===== config.mk =====
export PLATFORM = ihp-sg13g2
export DESIGN_NAME = game_master
export DESIGN_NICKNAME = d
export VERILOG_FILES = /design/src/rtl/game_pkg.sv /design/src/rtl/win_detect.sv /design/src/rtl/game_master.sv
export SDC_FILE = /design/constraint.sdc
export NUM_CORES = 1
export LEC_CHECK = 0
export ABC_AREA = 1
export ABC_CLOCK_PERIOD_IN_PS = 2009
export BUFFER_PORTS_ARGS = -buffer_cell sg13g2_buf_2
export CAP_MARGIN = 25
export CORE_AREA = 24 24 165 168
export DETAILED_ROUTE_END_ITERATION = 8
export DIE_AREA = 0 0 189 192
export GPL_ROUTABILITY_DRIVEN = 0
export GPL_TIMING_DRIVEN = 1
export MAX_ROUTING_LAYER = Metal4
export PLACE_DENSITY_LB_ADDON = 0.12
export SLEW_MARGIN = 20
export SYNTH_ARGS = -nofsm -noshare
export SYNTH_HDL_FRONTEND = slang
export SYNTH_SLANG_ARGS = --single-unit
export TNS_END_PERCENT = 50

===== constraint.sdc =====
create_clock -name clk -period 2.01 [get_ports clk]
set_input_delay 0.402 -clock clk [delete_from_list [all_inputs] [get_ports clk]]
set_output_delay 0.402 -clock clk [all_outputs]
set_load 0.005 [all_outputs]

===== src/rtl/game_pkg.sv =====
// Shared types and constants for the game master and its win detector.
// Holds the FSM state encoding, result codes and the default board size.
package game_pkg;

  typedef enum logic [2:0] {
    IDLE,
    ISSUE,
    WAIT,
    JUDGE,
    FINISH
  } state_t;

  localparam logic [1:0] RESULT_NONE = 2'd0;
  localparam logic [1:0] RESULT_A    = 2'd1;
  localparam logic [1:0] RESULT_B    = 2'd2;
  localparam logic [1:0] RESULT_DRAW = 2'd3;

  localparam int DEFAULT_N = 3;

endpackage


===== src/rtl/win_detect.sv =====
// Combinational line detector: flags a full row, column or either diagonal
// on an N*N board where cell (r,c) sits at bit r*N+c.
module win_detect
  import game_pkg::*;
#(
  parameter int N = DEFAULT_N
) (
  input  logic [N*N-1:0] board,
  output logic           win
);

  logic row_full;
  logic col_full;
  logic diag_full;
  logic anti_full;

  always_comb begin
    win       = 1'b0;
    row_full  = 1'b1;
    col_full  = 1'b1;
    diag_full = 1'b1;
    anti_full = 1'b1;
    for (int i = 0; i < N; i++) begin
      row_full = 1'b1;
      col_full = 1'b1;
      for (int j = 0; j < N; j++) begin
        row_full = row_full & board[i*N+j];
        col_full = col_full & board[j*N+i];
      end
      win       = win | row_full | col_full;
      diag_full = diag_full & board[i*N+i];
      anti_full = anti_full & board[i*N+(N-1-i)];
    end
    win = win | diag_full | anti_full;
  end

endmodule


===== src/rtl/game_master.sv =====
// Referee for a two-player line game: requests moves from an external
// generator, checks each returned board for legality, and detects win/draw.
module game_master
  import game_pkg::*;
#(
  parameter int N       = DEFAULT_N,
  parameter int TIMEOUT = 255
) (
  input  logic             clk,
  input  logic             reset_n,
  input  logic             start,
  input  logic             first_a,
  output logic             busy,
  output logic             turn_req,
  input  logic             turn_ready,
  output logic             turn_target_a,
  output logic [N*N-1:0]   turn_board_a,
  output logic [N*N-1:0]   turn_board_b,
  input  logic [N*N-1:0]   turn_board_a_in,
  input  logic [N*N-1:0]   turn_board_b_in,
  input  logic             turn_valid,
  input  logic             turn_error,
  output logic [N*N-1:0]   board_a,
  output logic [N*N-1:0]   board_b,
  output logic             done,
  output logic [1:0]       result,
  output logic             fault
);

  localparam int CELLS = N * N;
  localparam int MW    = $clog2(CELLS + 1);
  localparam int TW    = $clog2(TIMEOUT + 1);

  localparam logic [MW-1:0]    MOVES_MAX   = MW'(CELLS);
  localparam logic [TW-1:0]    PHASE_LIMIT = TW'(TIMEOUT - 1);
  localparam logic [CELLS-1:0] ONE_CELL    = CELLS'(1);

  state_t           state_q, state_d;
  logic [CELLS-1:0] board_a_q, board_a_d;
  logic [CELLS-1:0] board_b_q, board_b_d;
  logic [CELLS-1:0] ret_a_q, ret_a_d;
  logic [CELLS-1:0] ret_b_q, ret_b_d;
  logic             mover_a_q, mover_a_d;
  logic [MW-1:0]    moves_q, moves_d;
  logic [TW-1:0]    phase_q, phase_d;
  logic [1:0]       result_q, result_d;
  logic             fault_q, fault_d;

  logic [CELLS-1:0] mover_old, mover_new, opp_old, opp_new;
  logic [CELLS-1:0] gained, lost;
  logic [MW-1:0]    moves_inc;
  logic             one_gain, legal, mover_wins;

  // Legality is judged against the boards captured in WAIT, from the mover's view.
  assign mover_old = mover_a_q ? board_a_q : board_b_q;
  assign opp_old   = mover_a_q ? board_b_q : board_a_q;
  assign mover_new = mover_a_q ? ret_a_q   : ret_b_q;
  assign opp_new   = mover_a_q ? ret_b_q   : ret_a_q;
  assign gained    = mover_new & ~mover_old;
  assign lost      = mover_old & ~mover_new;
  assign one_gain  = (gained != '0) && ((gained & (gained - ONE_CELL)) == '0);
  assign legal     = one_gain && (lost == '0) && (opp_new == opp_old) &&
                     ((ret_a_q & ret_b_q) == '0);
  assign moves_inc = moves_q + MW'(1);

  win_detect #(.N(N)) u_win_detect (
    .board (mover_new),
    .win   (mover_wins)
  );

  always_ff @(posedge clk or negedge reset_n) begin
    if (!reset_n) begin
      state_q   <= IDLE;
      board_a_q <= '0;
      board_b_q <= '0;
      ret_a_q   <= '0;
      ret_b_q   <= '0;
      mover_a_q <= 1'b0;
      moves_q   <= '0;
      phase_q   <= '0;
      result_q  <= RESULT_NONE;
      fault_q   <= 1'b0;
    end else begin
      state_q   <= state_d;
      board_a_q <= board_a_d;
      board_b_q <= board_b_d;
      ret_a_q   <= ret_a_d;
      ret_b_q   <= ret_b_d;
      mover_a_q <= mover_a_d;
      moves_q   <= moves_d;
      phase_q   <= phase_d;
      result_q  <= result_d;
      fault_q   <= fault_d;
    end
  end

  always_comb begin
    state_d   = state_q;
    board_a_d = board_a_q;
    board_b_d = board_b_q;
    ret_a_d   = ret_a_q;
    ret_b_d   = ret_b_q;
    mover_a_d = mover_a_q;
    moves_d   = moves_q;
    phase_d   = phase_q;
    result_d  = result_q;
    fault_d   = fault_q;
    turn_req  = 1'b0;

    case (state_q)
      IDLE: begin
        if (start) begin
          board_a_d = '0;
          board_b_d = '0;
          moves_d   = '0;
          phase_d   = '0;
          result_d  = RESULT_NONE;
          fault_d   = 1'b0;
          mover_a_d = first_a;
          state_d   = ISSUE;
        end
      end
      ISSUE: begin
        if (turn_ready) begin
          turn_req = 1'b1;
          phase_d  = '0;
          state_d  = WAIT;
        end else if (phase_q == PHASE_LIMIT) begin
          fault_d = 1'b1;
          state_d = FINISH;
        end else begin
          phase_d = phase_q + TW'(1);
        end
      end
      WAIT: begin
        if (turn_valid) begin
          if (turn_error) begin
            fault_d = 1'b1;
            state_d = FINISH;
          end else begin
            ret_a_d = turn_board_a_in;
            ret_b_d = turn_board_b_in;
            state_d = JUDGE;
          end
        end else if (phase_q == PHASE_LIMIT) begin
          fault_d = 1'b1;
          state_d = FINISH;
        end else begin
          phase_d = phase_q + TW'(1);
        end
      end
      JUDGE: begin
        if (!legal) begin
          fault_d = 1'b1;
          state_d = FINISH;
        end else begin
          board_a_d = ret_a_q;
          board_b_d = ret_b_q;
          moves_d   = moves_inc;
          if (mover_wins) begin
            result_d = mover_a_q ? RESULT_A : RESULT_B;
            state_d  = FINISH;
          end else if (moves_inc == MOVES_MAX) begin
            result_d = RESULT_DRAW;
            state_d  = FINISH;
          end else begin
            mover_a_d = ~mover_a_q;
            phase_d   = '0;
            state_d   = ISSUE;
          end
        end
      end
      FINISH: begin
        state_d = IDLE;
      end
      default: begin
        state_d = IDLE;
      end
    endcase
  end

  assign busy          = (state_q == ISSUE) || (state_q == WAIT) || (state_q == JUDGE);
  assign done          = (state_q == FINISH);
  assign turn_target_a = mover_a_q;
  assign turn_board_a  = board_a_q;
  assign turn_board_b  = board_b_q;
  assign board_a       = board_a_q;
  assign board_b       = board_b_q;
  assign result        = result_q;
  assign fault         = fault_q;

endmodule


==> results.sh <==
export IMPL_drc=0
export IMPL_row_count=37
export IMPL_leakage_nw=779.2
export IMPL_fin_hold_ws_ps=285.9
export IMPL_grt_pass1_vias=3621
export IMPL_netlist_area_leader_share_pct=39.38
export IMPL_drt_pass1_iter_count=4
export IMPL_dpl_instance_area_um2=7239
export IMPL_required_ps=2070
export IMPL_cts_buffers=9
export IMPL_wl_per_cell_um=24.98
export IMPL_cts_tree="done"
export IMPL_route_metal3_wl_um=7309
export IMPL_initial_utilization_pct=34.78
export IMPL_worst_ir_drop_vdd_mv=28.01
export IMPL_finalClockSkew_ps=5.423
export IMPL_worstPathArrival_ps=1900
export IMPL_period_share_pct=91.15
export IMPL_path_common_cell="nand2_1"
export IMPL_hold_viol_final=0
export IMPL_antenna_found_initial=0
export IMPL_path_clk_slew_ps=30
export IMPL_gr_usage_all_layers_pct=8.138
export IMPL_hp_class="flop to flop"
export IMPL_die_area_um2=36290
export IMPL_io_pins=68
export IMPL_end_kind="flop"
export IMPL_h_tree_depth=3
export IMPL_drive_gt1_share_pct=17.39
export IMPL_n_fill_cell=1318
export IMPL_grt_pass1_wl_um=24260
export IMPL_ys_flop_type="dfrbpq_1"
export IMPL_status="finished clean"
export IMPL_grt_start_max_net_pins=9
export IMPL_synthTopCellsByArea="dfrbpq_1 (39%), nand2_1 (19%), nor2_1 (6.9%)"
export IMPL_fin_util_pct=38.28
export IMPL_crit_type="flop to flop"
export IMPL_cts_buffer_depth=2
export IMPL_via_per_inst=5.491
export IMPL_dp_hpwl_um=12610
export IMPL_drt_initial_drc_count=179
export IMPL_ant_nets=0
export IMPL_synth_nets=562
export IMPL_grt_overflow_total=0
export IMPL_wirelength_metal2_um=8098
export IMPL_wl_um=15510
export IMPL_fin_ws_ps=178.0
export IMPL_core_area_um2=19670
export IMPL_slew_headroom_pct=86.22
export IMPL_dr_wl_metal4_um=105
export IMPL_startpoint_type="flop"
export IMPL_cts_hold_buffers=0
export IMPL_powerDensity_nw_per_um2=680.0
export IMPL_synth_largest_area_cell="dfrbpq_1"
export IMPL_critical_path_max_stage_delay_ps=260
export IMPL_finalSetupViolations=0
export IMPL_clock_latency_ps=180
export IMPL_vias=3410
export IMPL_nets=647
export IMPL_synthCells=537
export IMPL_pwr_share_clk_pct=12.0
export IMPL_crit_fanout=8
export IMPL_synth_seq_area_share_pct=39.38
export IMPL_diodes=0
export IMPL_die_x_um=189
export IMPL_areaGrowthSynthToFinish_pct=10.05
export IMPL_cts_num_sinks=55
export IMPL_netlist_area_um2=6842
export IMPL_ys_ff_latch=55
export IMPL_pwr_share_seq_pct=46.1
export IMPL_post_route_min_period_ps=1832
export IMPL_synth_cell_types=30
export IMPL_finalSetupTns_ps=0
export IMPL_cp_cell_sequence="buf_4 > nor2_1 > a21oi_1 > nor2_2 > inv_1 > nand2_1 > nand2_1 > nand2_1 > nor2b_1 > nand2_2 > nor2_2 > nand3_1 > nand2_2 > buf_1 > buf_1 > nand3_1 > nand2_1"
export IMPL_post_place_ws_ps=47.09
export IMPL_cpMaxStageDelayCell="dfrbpq_2"
export IMPL_drv_fanout=0
export IMPL_taps=0
export IMPL_clock_root_buffer="buf_8"
export IMPL_internal_power_mw=3.240
export IMPL_cap_violations=0
export IMPL_syn_mean_instance_area_um2=12.74
export IMPL_fmax_mhz=545.8
export IMPL_pwr_share_comb_pct=41.9
export IMPL_synth_warnings=1
export IMPL_p_sw_mw=1.880
export IMPL_worst_pin_slew_ps=345.5
export IMPL_die_height_um=192
export IMPL_finalInstanceArea_um2=7530
export IMPL_port_buffers=67
export IMPL_switching_share_pct=36.71
export IMPL_report_final_slew_viol_count=0
==> layout make-up <==
type | instances | area [µm²] | share of cell area, %
clock buffers | 9 | 212.3 | 2.819
inverters | 52 | 290.3 | 3.855
flip-flops and latches | 55 | 2696 | 35.81
clock inverters | 1 | 5.443 | 0.07229
repair buffers | 110 | 985.2 | 13.08
multi-input cells | 394 | 3340 | 44.36
==> registers in the layout, summed over array words and instances (netlist names) <==
name           cells
board_a            9
ret_b_q            9
state_q            3
moves_q            4
turn_target_a      1
board_b            9
result             2
fault              1
ret_a_q            9
phase_q            8
==> through the flow <==
stage,cells,power [mW]
final,621,5.120
after detailed placement,608,4.500
after global routing,621,5.531
after global placement,608,4.501
after floorplan,537,3.932
after CTS,618,5.131
==> placed cells by master (no fill, tap or decap), types with 2 or more instances in the layout <==
cell type and instances:
a21oi_1 26, nand3_1 45, nand2_1 176, mux2_1 5, xnor2_1 10, buf_4 2
nor3_1 18, buf_8 11, a22oi_1 2, nor2_1 63, nand2b_1 8, nor2b_1 7
nand2_2 5, o21ai_1 9, xor2_1 6, buf_2 77, buf_1 29, nand2b_2 2
inv_1 51, nor2_2 5, dfrbpq_1 54, a21o_1 2
==> logic make-up after synthesis <==
kind of cell    Yosys count  share of synthesized area (%)
compound gates           39                          5.329
xor+xnor                 16                          3.394
buf+inv                  88                          11.99
flops                    55                          39.38
mux                       5                          1.326
simple gates            334                          38.58
==> power groups by stage <==
| stage | Sequential, mW | Combinational, mW | Clock, mW |
|---|---|---|---|
| detailed placement | 2.38 | 2.12 | 0 |
| finish | 2.36 | 2.14 | 0.616 |
| floorplan | 2.24 | 1.69 | 0 |
| global route | 2.41 | 2.45 | 0.671 |
| CTS | 2.36 | 2.13 | 0.637 |
| global placement | 2.38 | 2.13 | 0 |
==> per-layer routing <==
layer   global-route usage (%)  up-vias  part of all wire, %
Metal5                       -        -                    0
Metal4                       0        0                 0.68
Metal3                   9.944       26                   47
Metal2                   13.91     1501                   52
Metal1                       -     1883                    -
==> critical path, delay by kind of cell (launching register included) <==
| family | cells | cell delay [ps] |
|---|---|---|
| AOI/OAI and AO/OA | 1 | 150 |
| buffers and inverters | 4 | 420 |
| DFF | 1 | 260 |
| and+or+nand+nor | 12 | 900 |
==> cells in the mapped netlist, types with 2 or more instances <==
library cell and number:
nand2b_1 9, o21ai_1 9, nor2b_1 7, nor2_2 3, dfrbpq_1 55, buf_1 22, buf_8 6, a22oi_1 2
mux2_1 5, nand3_1 45, buf_16 4, a21o_1 2, xnor2_1 10, inv_1 50, a21oi_1 26, nand2_2 5
nand2_1 176, buf_4 2, nor2_1 65, nor3_1 18, buf_2 2, xor2_1 6
==> what timing repair did <==
action	CTS	global route
setup buffers	0	3
gates resized for setup	0	13
endpoints found under the setup margin	0	34
==> final timing paths <==
| path | start | end | slack [ps] | cells past startpoint |
|---|---|---|---|---|
| min in group asynchronous | reset_n | ret_a_q[4]$_DFFE_PN0P_ | 480 | 1 |
| hold reg to reg | result[0]$_DFFE_PN0P_ | result[0]$_DFFE_PN0P_ | 290 | 2 |
| setup reg to reg | turn_target_a$_DFFE_PN0P_ | moves_q[3]$_DFFE_PN0P_ | 180 | 17 |
| setup / recovery | turn_target_a$_DFFE_PN0P_ | moves_q[3]$_DFFE_PN0P_ | 180 | 17 |
| hold / removal | result[0]$_DFFE_PN0P_ | result[0]$_DFFE_PN0P_ | 290 | 2 |
| max in group asynchronous | reset_n | board_b[1]$_DFFE_PN0P_ | 1060 | 3 |
(Power assumes the default switching activity.)
